## config.mk

```make
export PLATFORM = asap7
export DESIGN_NAME = data_sram_like_bridge
export DESIGN_NICKNAME = d
export VERILOG_FILES = /design/src/rtl/data_sram_like_bridge_pkg.sv /design/src/rtl/data_sram_like_bridge_sram_size_enc.sv /design/src/rtl/data_sram_like_bridge.sv
export SDC_FILE = /design/constraint.sdc
export NUM_CORES = 1
export LEC_CHECK = 0
export ABC_AREA = 1
export BUFFER_PORTS_ARGS = -buffer_cell BUFx2_ASAP7_75t_R
export CAP_MARGIN = 20
export CORE_ASPECT_RATIO = 0.9
export CORE_MARGIN = 2.5
export CORE_UTILIZATION = 51
export CORNER = BC
export DETAILED_ROUTE_END_ITERATION = 16
export PLACE_DENSITY = 0.86
export SETUP_SLACK_MARGIN = 2.0
export SYNTH_ARGS = -nofsm -noshare
export SYNTH_HDL_FRONTEND = slang
export SYNTH_SLANG_ARGS = --single-unit
```

## constraint.sdc

```tcl
# times in ps, capacitances in fF
create_clock -name clk -period 180 [get_ports clk]
set_input_delay 18 -clock clk [delete_from_list [all_inputs] [get_ports clk]]
set_output_delay 18 -clock clk [all_outputs]
set_load 0.5 [all_outputs]
```

## src/rtl/data_sram_like_bridge_pkg.sv

```systemverilog
// Shared definitions for the sram-like bus bridges: FSM state encoding and bus size codes.
package data_sram_like_bridge_pkg;

  typedef enum logic [1:0] {
    ST_IDLE = 2'd0,
    ST_ADDR = 2'd1,
    ST_DATA = 2'd2,
    ST_DONE = 2'd3
  } state_t;

  localparam logic [1:0] SIZE_BYTE = 2'd0;
  localparam logic [1:0] SIZE_HALF = 2'd1;
  localparam logic [1:0] SIZE_WORD = 2'd2;

endpackage

```

## src/rtl/data_sram_like_bridge_sram_size_enc.sv

```systemverilog
// Maps a byte-write-enable pattern to bus direction, transfer size and the low address bits.
// Irregular write patterns fall back to a full-word write at the aligned address.
module sram_size_enc
  import data_sram_like_bridge_pkg::*;
(
  input  logic [3:0] wen,
  output logic       wr,
  output logic [1:0] size,
  output logic [1:0] addr_lo
);

  always_comb begin
    wr      = |wen;
    size    = SIZE_WORD;
    addr_lo = 2'b00;
    case (wen)
      4'b0011: begin size = SIZE_HALF; addr_lo = 2'b00; end
      4'b1100: begin size = SIZE_HALF; addr_lo = 2'b10; end
      4'b0001: begin size = SIZE_BYTE; addr_lo = 2'b00; end
      4'b0010: begin size = SIZE_BYTE; addr_lo = 2'b01; end
      4'b0100: begin size = SIZE_BYTE; addr_lo = 2'b10; end
      4'b1000: begin size = SIZE_BYTE; addr_lo = 2'b11; end
      default: ;
    endcase
  end

endmodule

```

## src/rtl/data_sram_like_bridge.sv

```systemverilog
// Data-side bridge: turns the core's single-cycle SRAM request into one sram-like bus transaction,
// stalling the M stage until the bus reports completion and holding read data while the core is stalled.
module data_sram_like_bridge
  import data_sram_like_bridge_pkg::*;
#(
  parameter int ADDR_W = 32,
  parameter int DATA_W = 32
) (
  input  logic              clk,
  input  logic              rst,
  input  logic              data_sram_en,
  input  logic [3:0]        data_sram_wen,
  input  logic [ADDR_W-1:0] data_sram_addr,
  input  logic [DATA_W-1:0] data_sram_wdata,
  output logic [DATA_W-1:0] data_sram_rdata,
  output logic              d_stall,
  input  logic              longest_stall,
  output logic              data_req,
  output logic              data_wr,
  output logic [1:0]        data_size,
  output logic [ADDR_W-1:0] data_addr,
  output logic [DATA_W-1:0] data_wdata,
  input  logic              data_addr_ok,
  input  logic              data_data_ok,
  input  logic [DATA_W-1:0] data_rdata
);

  state_t            state, state_nxt;
  logic [3:0]        wen_q;
  logic [ADDR_W-1:0] addr_q;
  logic [DATA_W-1:0] wdata_q;
  logic [DATA_W-1:0] rdata_q;
  logic [1:0]        addr_lo;
  logic              complete;
  logic              unused_addr_bits;

  always_ff @(posedge clk) begin
    if (rst) state <= ST_IDLE;
    else     state <= state_nxt;
  end

  always_comb begin
    state_nxt = state;
    case (state)
      ST_IDLE: if (data_sram_en) state_nxt = ST_ADDR;
      ST_ADDR: if (data_addr_ok) state_nxt = data_data_ok ? ST_DONE : ST_DATA;
      ST_DATA: if (data_data_ok) state_nxt = ST_DONE;
      ST_DONE: if (!longest_stall) state_nxt = ST_IDLE;
      default: state_nxt = ST_IDLE;
    endcase
  end

  always_comb begin
    data_req = (state == ST_ADDR);
    d_stall  = !rst && data_sram_en && (state != ST_DONE);
  end

  // Completion can arrive together with the address handshake, so both cases capture read data.
  assign complete = ((state == ST_ADDR) && data_addr_ok && data_data_ok) ||
                    ((state == ST_DATA) && data_data_ok);

  always_ff @(posedge clk) begin
    if (rst) begin
      wen_q   <= '0;
      addr_q  <= '0;
      wdata_q <= '0;
      rdata_q <= '0;
    end else begin
      if (state == ST_IDLE && data_sram_en) begin
        wen_q   <= data_sram_wen;
        addr_q  <= data_sram_addr;
        wdata_q <= data_sram_wdata;
      end
      if (complete && wen_q == 4'b0000) rdata_q <= data_rdata;
    end
  end

  sram_size_enc u_size_enc (
    .wen     (wen_q),
    .wr      (data_wr),
    .size    (data_size),
    .addr_lo (addr_lo)
  );

  assign data_addr        = {addr_q[ADDR_W-1:2], addr_lo};
  assign data_wdata       = wdata_q;
  assign data_sram_rdata  = rdata_q;
  assign unused_addr_bits = ^addr_q[1:0];

endmodule
```

=== Word level (Yosys, flattened, before mapping) ===
Index checks and enable logic that the tools add are counted.
W data, S select, Z words.

* Register bits after elaboration: 102
* Input bits: 106
* Output and inout port bits: 101
* Logic and storage cells: 43

* Equal/unequal tests: 14
* Muxes and demuxes: 8
* Reduce and logical (&&, ||, !) cells: 16

{| class="wikitable"
|+ Operators by type and width
! operator !! number
|-
| $eq A4 B2 Y1 const B || 2
|-
| $eq A4 B4 Y1 const B || 2
|-
| $mux W2 || 4
|-
| $ne A2 B2 Y1 const B || 4
|-
| $pmux W2 S4 || 1
|-
| $reduce_or A4 Y1 || 2
|-
| $logic_and A1 B1 Y1 || 7
|-
| $pmux W2 S3 || 1
|-
| $eq A2 B2 Y1 const B || 2
|-
| $eq A4 B1 Y1 const B || 1
|-
| $eq A4 B3 Y1 const B || 1
|-
| $logic_not A4 Y1 || 1
|-
| $pmux W2 S2 || 1
|-
| $reduce_and A4 Y1 || 1
|-
| $reduce_or A2 Y1 || 2
|-
| $eq A2 B1 Y1 const B || 1
|-
| $logic_not A2 Y1 || 1
|-
| $ne A2 B1 Y1 const B || 1
|-
| $logic_not A1 Y1 || 1
|-
| $logic_or A1 B1 Y1 || 1
|-
| $mux W1 || 1
|}

=== Longest topological paths before layout ===
Gate-level depths: netlist of the first run.

* Word-level depth: 5
* Mapped depth: 8
* Depth with buffers taken out: 6

=== Cells and area by module ===
Synthesis of the first run repeated with hierarchy kept, for this count alone.

* Cells, all modules: 510
* Area total of the unflattened synthesis: 69.780 um2

{| class="wikitable"
|+ Modules (own cells, without submodules)
! module !! instances !! cells an instance !! area each (um2) !! sequential area each (um2)
|-
| data_sram_like_bridge || 1 || 499 || 68.278 || 29.160
|-
| sram_size_enc || 1 || 11 || 1.502 || 0.000
|}

=== Worst setup path before layout of the first run ===
No wires, ideal clock.

* Kind: reg2reg
* Start: register state[0]
* End: register rdata_q[10] (netlist: data_sram_rdata[10])
* Library setup time: 13.9 ps
* Arrival: 148.7 ps
* Data required time: 166.1 ps
* Slack: 17.4 ps
* Stages on the path, launching flop included: 8
* Buffers on the path: 2
* Clock period less this slack: 162.6 ps
* Cells stage by stage: DFFHQNx1 BUFx12f XNOR2x1 NOR2x2 INVx6 BUFx12f OAI21x1 AOI21x1

* Word-level cells in the longest chain between the ends: 5
* Elaborated cells between the ends (all ways): 7
* Those cells by class: eq/ne (2); reduce/logical (5)

{| class="wikitable"
|+ Ends and longest elaborated chain
! what !! RTL line !! text
|-
| start: declaration || data_sram_like_bridge.sv:28 || <nowiki>state_t state, state_nxt;</nowiki>
|-
| start signal: assignment || data_sram_like_bridge.sv:39 || <nowiki>else state <= state_nxt;</nowiki>
|-
| $eq A2 B1 Y1 || data_sram_like_bridge.sv:59 || <nowiki>assign complete = ((state == ST_ADDR) && data_addr_ok && data_data_ok) ||</nowiki>
|-
| $logic_and A1 B1 Y1 (2 in a row) || data_sram_like_bridge.sv:59 ||
|-
| $logic_or A1 B1 Y1 * || data_sram_like_bridge.sv:59 ||
|-
| $logic_and A1 B1 Y1 * || data_sram_like_bridge.sv:74 || <nowiki>if (complete && wen_q == 4'b0000) rdata_q <= data_rdata;</nowiki>
|-
| end signal: assignment || data_sram_like_bridge.sv:74 ||
|-
| end: declaration || data_sram_like_bridge.sv:32 || <nowiki>logic [DATA_W-1:0] rdata_q;</nowiki>
|}

Every way passes the cells marked *; elsewhere a longest branch is shown, timed or not.
A chain may end at the register's enable or synchronous reset.

=== Worst setup path in the final report of the first run ===
* Start: register wen_q[1]
* End: output port data_size[0]

* Word-level cells in the longest chain between the ends: 3
* Elaborated cells between the ends (all ways): 9
* Those cells by class: eq/ne (6); mux (1); reduce/logical (2)

{| class="wikitable"
|+ Ends and longest elaborated chain
! what !! RTL line !! text
|-
| start: declaration || data_sram_like_bridge.sv:29 || <nowiki>logic [3:0] wen_q;</nowiki>
|-
| start signal: assignment || data_sram_like_bridge.sv:70 || <nowiki>wen_q <= data_sram_wen;</nowiki>
|-
| $eq A4 B1 Y1 (tied with other cells) || data_sram_like_bridge_sram_size_enc.sv:16 || <nowiki>case (wen)</nowiki>
|-
| $reduce_or A4 Y1 (no source line) / $reduce_or A2 Y1 (equally long branches) || - ||
|-
| $pmux W2 S2 * || data_sram_like_bridge_sram_size_enc.sv:16 ||
|-
| end: declaration || data_sram_like_bridge.sv:20 || <nowiki>output logic [1:0] data_size,</nowiki>
|}

Marks and branches as above.

==> results of run 1 <==
## logic make-up after synthesis
logic type / synth area share
DFF: 0.4108
buffers and inverters: 0.1319
AOI/OAI and AO/OA: 0.3352
xor gates and xnor gates: 0.002465
and+or+nand+nor: 0.1197
## registers in the layout, summed over array words and instances, names as in the netlist
register         count
data_sram_rdata     32
addr_q              30
state                2
data_wdata          32
wen_q                4
## timing repair
action                                 CTS  global route
setup endpoints to repair               31            79
setup buffers                            8            20
endpoints found under the hold margin   98            18
gates cloned                             1            10
hold buffers                           162            36
pin swaps                                3            14
resized for setup                       17            27
## synthesized netlist by cell type
library cell | count | area, um^2
BUFx3 | 13 | 1.137
BUFx4 | 2 | 0.2041
BUFx5 | 1 | 0.1166
BUFx6f | 7 | 1.021
OA21x2 | 6 | 0.6124
NAND3x2 | 1 | 0.2916
BUFx2 | 15 | 1.094
INVx6 | 1 | 0.1166
AO21x1 | 1 | 0.08748
XNOR2x1 | 1 | 0.1750
AND2x2 | 1 | 0.08748
NOR2x1 | 6 | 0.5249
OA211x2 | 1 | 0.1166
OR2x2 | 1 | 0.08748
NOR2x2 | 1 | 0.1458
INVx2 | 2 | 0.1166
INVx1 | 103 | 4.505
AND4x1 | 2 | 0.2041
OAI21x1 | 97 | 11.31
NAND2x1 | 6 | 0.5249
AOI21x1 | 100 | 11.66
NOR3x1 | 3 | 0.4811
DFFHQNx1 | 100 | 29.16
NAND2x2 | 2 | 0.2916
AND3x1 | 1 | 0.08748
NAND3x1 | 36 | 5.774
BUFx12f | 4 | 1.050
## metal layers
layer	up-vias	part of all wire
M7	-	0
M6	0	0
M5	0	0.078
M4	151	0.13
M3	489	0.50
M2	3404	0.29
M1	2517	-
## per-stage QoR
step	power [mW]	hold slack, ps	util	TNS [ps]	setup slack (ps)
2_1_floorplan	2.658	20.58	-	0	17.42
6_report	4.002	3.302	0.8104	-24.21	-10.08
3_5_place_dp	3.016	34.66	0.6479	0	2.172
3_3_place_gp	2.981	34.24	0.6479	0	4.869
5_1_grt	4.116	1.210	0.8104	-59.48	-16.54
4_1_cts	3.704	-14.94	0.7627	-29.45	-12.14
## cell type report
type	instances	area (um^2)	area share
sequential	100	29.25	0.2702
inverter	106	4.797	0.04432
tap	80	2.333	0.02155
clock buffer	11	1.473	0.01361
timing repair buffer	464	36.86	0.3406
timing repair inverter	3	0.2479	0.002290
multi-input combinational	266	32.59	0.3011
clock inverter	5	0.6853	0.006332
## cells in the final DEF, fill, tap and decap left out, types with 4 or more instances in the layout
cell type / n
AOI21x1: 100
BUFx12f: 4
BUFx2: 396
BUFx3: 38
BUFx4: 13
BUFx6f: 22
DFFHQNx1: 94
DFFHQNx2: 6
INVx1: 102
NAND2x1: 6
NAND3x1: 36
NOR2x1: 5
OA21x2: 6
OAI21x1: 97
## final timing paths
path | startpoint | end | cells past startpoint | slack (ps)
max | wen_q[1] | data_size[0] | 4 | -10
min | data_sram_addr[6] | addr_q[6] | 5 | 3
max reg2reg | state[0] | data_wdata[10] | 9 | 1
min reg2reg | addr_q[19] | addr_q[19] | 1 | 37
## critical path: stages (launching register included)
cell and delay [ps]:
DFFHQNx2 57, BUFx6f 20, AO21x1 17, OA21x2 14, BUFx3 13
## power by group through the flow
| stage | Combinational (mW) | Clock [mW] | Sequential, mW |
|---|---|---|---|
| 6_report | 2.10 | 0.542 | 1.36 |
| 5_1_grt | 2.18 | 0.564 | 1.37 |
| 4_1_cts | 1.81 | 0.541 | 1.36 |
| 3_5_place_dp | 1.62 | 0 | 1.40 |
| 3_3_place_gp | 1.59 | 0 | 1.39 |
| 2_1_floorplan | 1.29 | 0 | 1.36 |
==> results.ini, run 1 <==
[place]
place_area_um2=86.53
hpwl_um=1520
numPlacedInstances=783
gp_congestion=0.5633
placement.io_buffers=204

[route]
drt-pass1-iter-count=4
num_vias=6561
wl_m4_um=310
avgViaCountPerCell=6.339
drcViolationCount=0
wl_per_cell_um=2.232
first_iter_violations=130
wl_m2_um=671
ant_nets=0
wl_um=2310
wl_m3_um=1146

[logic_synthesis]
synth-seq-cells=100
seq_area_frac_synth=0.4108
synth_fp_nets=620
ys_types=27
synth_cells=514
synth_area_um2=70.99
syn_avg_cell_area_um2=0.1381
yosysWarnings=1

[sta]
fin_crit_ps=190.1
final-max-slew-violation-count=0
maxSlewHeadroom=0.7177
tightestPinTransition_ps=90.33
rsz0062_at_grt=true
final-hold-violation-count=0
fin_ws_ps=-10.08
fin_skew_ps=3.882
setup-violations-final=3
fmax_mhz=5261
post-route-period-util=1.056

[cells_and_area]
fin_nets=1056
final_area_um2=108.2
antenna_cells=0
drive_above_1_share=0.5309
stdcell_count=1035
area_delta_synth_final_pct=52.45
fillers=472

[global_routing]
track_usage=0.09027
grt.overflow.total=0
grt_max_degree=34
m2_usage=0.1525
grt_pass1_vias=6144
busiest_layer=M3
grt_pass1_wl_um=3252
grt_use_m4=0.06037
m3_usage=0.1837

[clocking]
cts_tree=built
clkSinkCount=100
cts_root_buffer=BUFx4
cts_max_path_buffers=2
clk_latency_ps=50
htree_levels=3
path_clk_slew_ps=24
numCtsBuffers=9

[floorplanning]
initial_core_util=0.5315
die_x_um=17.44
ios=207
design.die.area_um2=282.3
die_h_um=16.19
core_um2=133.6
row_count=40

[power]
sw_frac_of_total=0.4028
peakVddDrop_mv=13.91
pwr-share-clk=0.135
p_seq_frac=0.340
leakage_nw=63.60
powerDensity_nw_per_um2=36980
p_int_mw=2.390
p_sw_mw=1.612
comb_power_share=0.525

[run_status]
status=complete, but fails checks
violations=setup timing

[setup_path]
cp_max_fo=5
critPathLaunchType=flop
required_ps=162
cp-end-kind=output pin
worstPathArrival_ps=172
crit_type=flop to output pin

[hold_path]
hold_class=input port to flop

[run]
drv_cap=0

(Power assumes the default switching activity.)
==> run 2: changes to the inputs <==
--- a/config.mk
+++ b/config.mk
@@ -7,13 +7,13 @@
 export LEC_CHECK = 0
 export ABC_AREA = 1
 export BUFFER_PORTS_ARGS = -buffer_cell BUFx2_ASAP7_75t_R
-export CAP_MARGIN = 20
 export CORE_ASPECT_RATIO = 0.9
 export CORE_MARGIN = 2.5
-export CORE_UTILIZATION = 51
+export CORE_UTILIZATION = 52
 export CORNER = BC
+export CTS_BUF_LIST = BUFx4_ASAP7_75t_R
 export DETAILED_ROUTE_END_ITERATION = 16
-export PLACE_DENSITY = 0.86
+export PLACE_DENSITY = 0.87
 export SETUP_SLACK_MARGIN = 2.0
 export SYNTH_ARGS = -nofsm -noshare
 export SYNTH_HDL_FRONTEND = slang
==> run 2 against run 1 <==
Net effect:
- die area down 1.4%
- the flow still finishes with violations (setup timing)
- clock skew shrank 0.98 ps
- largest power group unchanged
- critical path type unchanged
- critical path depth stayed put
- register-to-register slack got worse by 2 ps
==> results.ini, run 2 (synthesis gave the netlist of run 1 again) <==
[run_status]
status=complete, but fails checks
violations=setup timing

[setup_path]
required_ps=162
crit_type=flop to output pin
cp_max_fo=3
path_cells=BUFx3 > OR2x2 > AND4x1 > BUFx3
cpPeakStageDelay_ps=52
crit_path_frequent_cell=BUFx3
worstPathArrival_ps=166
cp_slowest_cell=DFFHQNx2
cp-end-kind=output pin
critPathLaunchType=flop

[route]
wl_per_cell_um=2.231
wl_um=2256
first_iter_violations=120
avgViaCountPerCell=6.289
ant_nets=0
drcViolationCount=0
num_vias=6358
drt-pass1-iter-count=4

[clocking]
numCtsBuffers=9
htree_levels=3
cts_root_buffer=BUFx4
clkSinkCount=100
clk_latency_ps=49
path_clk_slew_ps=25
cts_max_path_buffers=2
cts_tree=built

[cells_and_area]
final_common_cell=BUFx2
drive_above_1_share=0.5177
final_area_um2=105.0
final_cell_mix=398 x BUFx2, 101 x INVx1, 100 x AOI21x1
antenna_cells=0
area_delta_synth_final_pct=47.87
stdcell_count=1011
fin_nets=1032

[power]
p_seq_frac=0.365
p_int_mw=2.167
leakage_nw=60.31
pwr-share-clk=0.118
comb_power_share=0.517
peakVddDrop_mv=11.04
p_sw_mw=1.555
sw_frac_of_total=0.4178
powerDensity_nw_per_um2=35450

[floorplanning]
row_count=40
initial_core_util=0.5362
ios=207
die_x_um=17.32
design.die.area_um2=278.5
die_h_um=16.08
core_um2=132.4

[global_routing]
grt_pass1_wl_um=3214
grt_pass1_vias=6006
grt.overflow.total=0
grt_max_degree=38
track_usage=0.09156

[sta]
final-hold-violation-count=0
fin_skew_ps=2.901
fin_crit_ps=184.4
post-route-period-util=1.025
rsz0062_at_grt=true
maxSlewHeadroom=0.7116
setup-violations-final=6
final-max-slew-violation-count=0
fin_ws_ps=-4.423
tightestPinTransition_ps=92.30
setup_tns_ps=-10.26
fmax_mhz=5422

[place]
gp_congestion=0.5682
place_area_um2=86.42
hpwl_um=1473
numPlacedInstances=781
dp_slack_ps=-0.3947
placement.io_buffers=204

[run]
drv_cap=0

[hold_path]
hold_class=input port to flop

-- run 2: area by class of cell --
cell class                      count  area, um^2
Multi-Input combinational cell    266       32.59
Fill cell                         499       27.41
Timing Repair Buffer              442       34.50
Tap cell                           80       2.333
Clock inverter                      7      0.5249
Sequential cell                   100       29.22
Inverter                          106       4.811
Clock buffer                        9      0.9185
Timing Repair inverter              1     0.08748
-- run 2: final timing paths --
| check | startpoint | endpoint | slack, ps | cells after the start |
|---|---|---|---|---|
| worst max register to register | state[0] | data_sram_rdata[29] | -0.4 | 7 |
| worst max-delay path | wen_q[1] | data_addr[0] | -4 | 4 |
| worst min register to register | addr_q[19] | addr_q[19] | 36 | 1 |
| worst min-delay path | data_sram_wdata[3] | data_wdata[3] | 2 | 5 |
-- run 2: per-stage QoR --
stage,hold WS [ps],power [mW],utilization
3_5_place_dp,34.45,3.011,0.6528
2_1_floorplan,20.58,2.658,-
5_1_grt,0.8267,3.835,0.7930
6_report,2.459,3.722,0.7930
4_1_cts,-14.38,3.550,0.7601
3_3_place_gp,33.84,2.978,0.6528
-- run 2: layer usage --
layer  GRT usage  wire length, um  vias up
M7             0                0        -
M6             0                0        0
M5       0.05432              199        0
M4       0.06883              328      140
M3        0.1740             1057      475
M2        0.1567              672     3272
M1             -                -     2471
-- run 2: what timing repair did --
item	4_1_cts	5_1_grt
gates cloned	0	4
endpoints found under the hold margin	98	19
hold buffers	163	35
resized for setup	9	23
pin swaps	0	16
endpoints found under the setup margin	54	59
setup buffers	8	5
-- run 2: worst max-delay path, delay by kind of cell (launching register included) --
kind | cells | cell delay (ps)
buffers and inverters | 2 | 32
AND/OR/NAND/NOR | 2 | 33
flip-flops | 1 | 52
-- run 2: power by group through the flow --
stage	logic, mW	registers [mW]	clock network [mW]
finish	1.92	1.36	0.440
global route	2.00	1.37	0.464
CTS	1.76	1.35	0.440
detailed placement	1.62	1.40	0
global placement	1.59	1.39	0
floorplan	1.29	1.36	0
==> run 3: changes to the inputs <==
==> constraint.sdc (replaced) <==
# times in ps, capacitances in fF
create_clock -name clk -period 180 [get_ports clk]
set_input_delay 36 -clock clk [delete_from_list [all_inputs] [get_ports clk]]
set_output_delay 36 -clock clk [all_outputs]
set_load 0.5 [all_outputs]
==> run 3 against run 2 <==
Net effect:
- the run still ends with setup timing unresolved
- cell count fell by 8.7%
- fmax fell by 7.0%
- clock skew rose by 0.63 ps
- via count fell by 6.9%
- first-iteration DRC count fell by 29%
- sequential power barely moved
- combinational power rose by 21%
- design area fell by 2.3%
- global-route usage fell by 0.83 points
==> results.ini, run 3 (synthesis gave the netlist of run 1 again) <==
[run_status]
status=complete, but fails checks
violations=setup timing

[global_routing]
grt_pass1_vias=5519
grt.overflow.total=0
grt_pass1_wl_um=2948
grt_max_degree=39
track_usage=0.08330

[clocking]
path_clk_slew_ps=22
cts_tree=built
clkSinkCount=100
cts_root_buffer=BUFx4
numCtsBuffers=9
cts_max_path_buffers=2
htree_levels=3
clk_latency_ps=49

[cells_and_area]
drive_above_1_share=0.4674
fillers=538
fin_nets=944
antenna_cells=0
multiInputGateArea_um2=32.86
final_cell_mix=264 x BUFx2, 102 x INVx1, 100 x AOI21x1
final_area_um2=102.5
stdcell_count=923
final_common_cell=BUFx2
area_delta_synth_final_pct=44.40
seqCellArea_um2=29.22

[place]
place_area_um2=87.14
numPlacedInstances=782
hpwl_um=1484
placement.io_buffers=204
gp_congestion=0.5532

[power]
comb_power_share=0.568
p_sw_mw=1.630
pwr-share-clk=0.103
sw_frac_of_total=0.3966
p_seq_frac=0.329
powerDensity_nw_per_um2=40080
leakage_nw=62.83
peakVddDrop_mv=12.04
p_int_mw=2.479
fin_total_pwr_mw=4.109

[route]
drcViolationCount=0
wl_um=2143
num_vias=5917
ant_nets=0
first_iter_violations=85
drt-pass1-iter-count=3
avgViaCountPerCell=6.411
wl_per_cell_um=2.322

[sta]
setup-violations-final=40
final-hold-violation-count=0
maxSlewHeadroom=0.7202
fmax_mhz=5044
fin_ws_ps=-18.25
fin_crit_ps=198.2
tightestPinTransition_ps=89.54
fin_skew_ps=3.536
holdWs_ps=4.389
post-route-period-util=1.101
rsz0062_at_grt=true
final-max-slew-violation-count=0

[hold_path]
hold_class=input port to flop

[setup_path]
critPathLaunchType=flop
cp_slowest_cell=DFFHQNx2
path_cells=BUFx3 > OR2x2 > AND4x1 > BUFx2
cp_max_fo=5
cpPeakStageDelay_ps=45
critical_path.top_delay_family=flip-flops
cp_num_buf_inv=2
crit_type=flop to output pin
cp-end-kind=output pin
worstPathArrival_ps=162
required_ps=144

[floorplanning]
die_h_um=16.08
core_um2=132.4
design.die.area_um2=278.5
ios=207
die_x_um=17.32
row_count=40
initial_core_util=0.5362

[run]
drv_cap=0

-- run 3: cell type report --
type,count,area share
Multi-Input combinational cell,267,0.3206
Timing Repair Buffer,353,0.3098
Sequential cell,100,0.2850
Inverter,106,0.04736
Tap cell,80,0.02276
Clock buffer,9,0.008960
Clock inverter,7,0.004409
Timing Repair inverter,1,0.001138
-- run 3: layer usage --
layer | GRT usage | share of wire | vias to the layer above | wire [um]
M1 | - | - | 2293 | -
M2 | 0.1420 | 0.29 | 3029 | 627
M3 | 0.1574 | 0.46 | 457 | 993
M4 | 0.06841 | 0.16 | 138 | 333
M5 | 0.04532 | 0.088 | 0 | 189
M6 | 0 | 0 | 0 | 0
M7 | 0 | 0 | - | 0
-- run 3: stage by stage --
stage	worst slack (ps)	TNS, ps	utilization
floorplan	16.64	0	-
global placement	6.540	0	0.6583
detailed placement	0.5606	0	0.6583
CTS	-19.66	-72.24	0.7224
global route	-25.04	-493.6	0.7743
finish	-18.25	-163.7	0.7743
-- run 3: tightest hold or removal path: cells and delay by family --
family,cells,cell delay [ps]
AOI/OAI and AO/OA,1,8
buffers and inverters,1,11
and+or+nand+nor,1,12
-- run 3: timing repair --
action / CTS / global route
hold endpoints to repair: 63 / 3
gates cloned: 1 / 14
pin swaps: 7 / 50
setup buffers: 16 / 28
resized for setup: 28 / 36
hold buffers: 63 / 3
setup endpoints to repair: 13 / 97
-- run 3: final timing paths --
path / from / to / cells after the start / slack [ps]
setup reg to reg: state[0] / addr_q[29] / 9 / -7
hold / removal: data_rdata[8] / data_sram_rdata[8] / 3 / 4
hold reg to reg: data_wdata[7] / data_wdata[7] / 1 / 37
setup / recovery: wen_q[3] / data_addr[0] / 4 / -18
-- run 3: power groups by stage --
stage / clock (mW) / combinational [mW] / sequential (mW)
detailed placement: 0 / 1.65 / 1.39
finish: 0.423 / 2.33 / 1.35
global route: 0.445 / 2.42 / 1.36
CTS: 0.425 / 1.86 / 1.35
floorplan: 0 / 1.29 / 1.36
global placement: 0 / 1.62 / 1.39
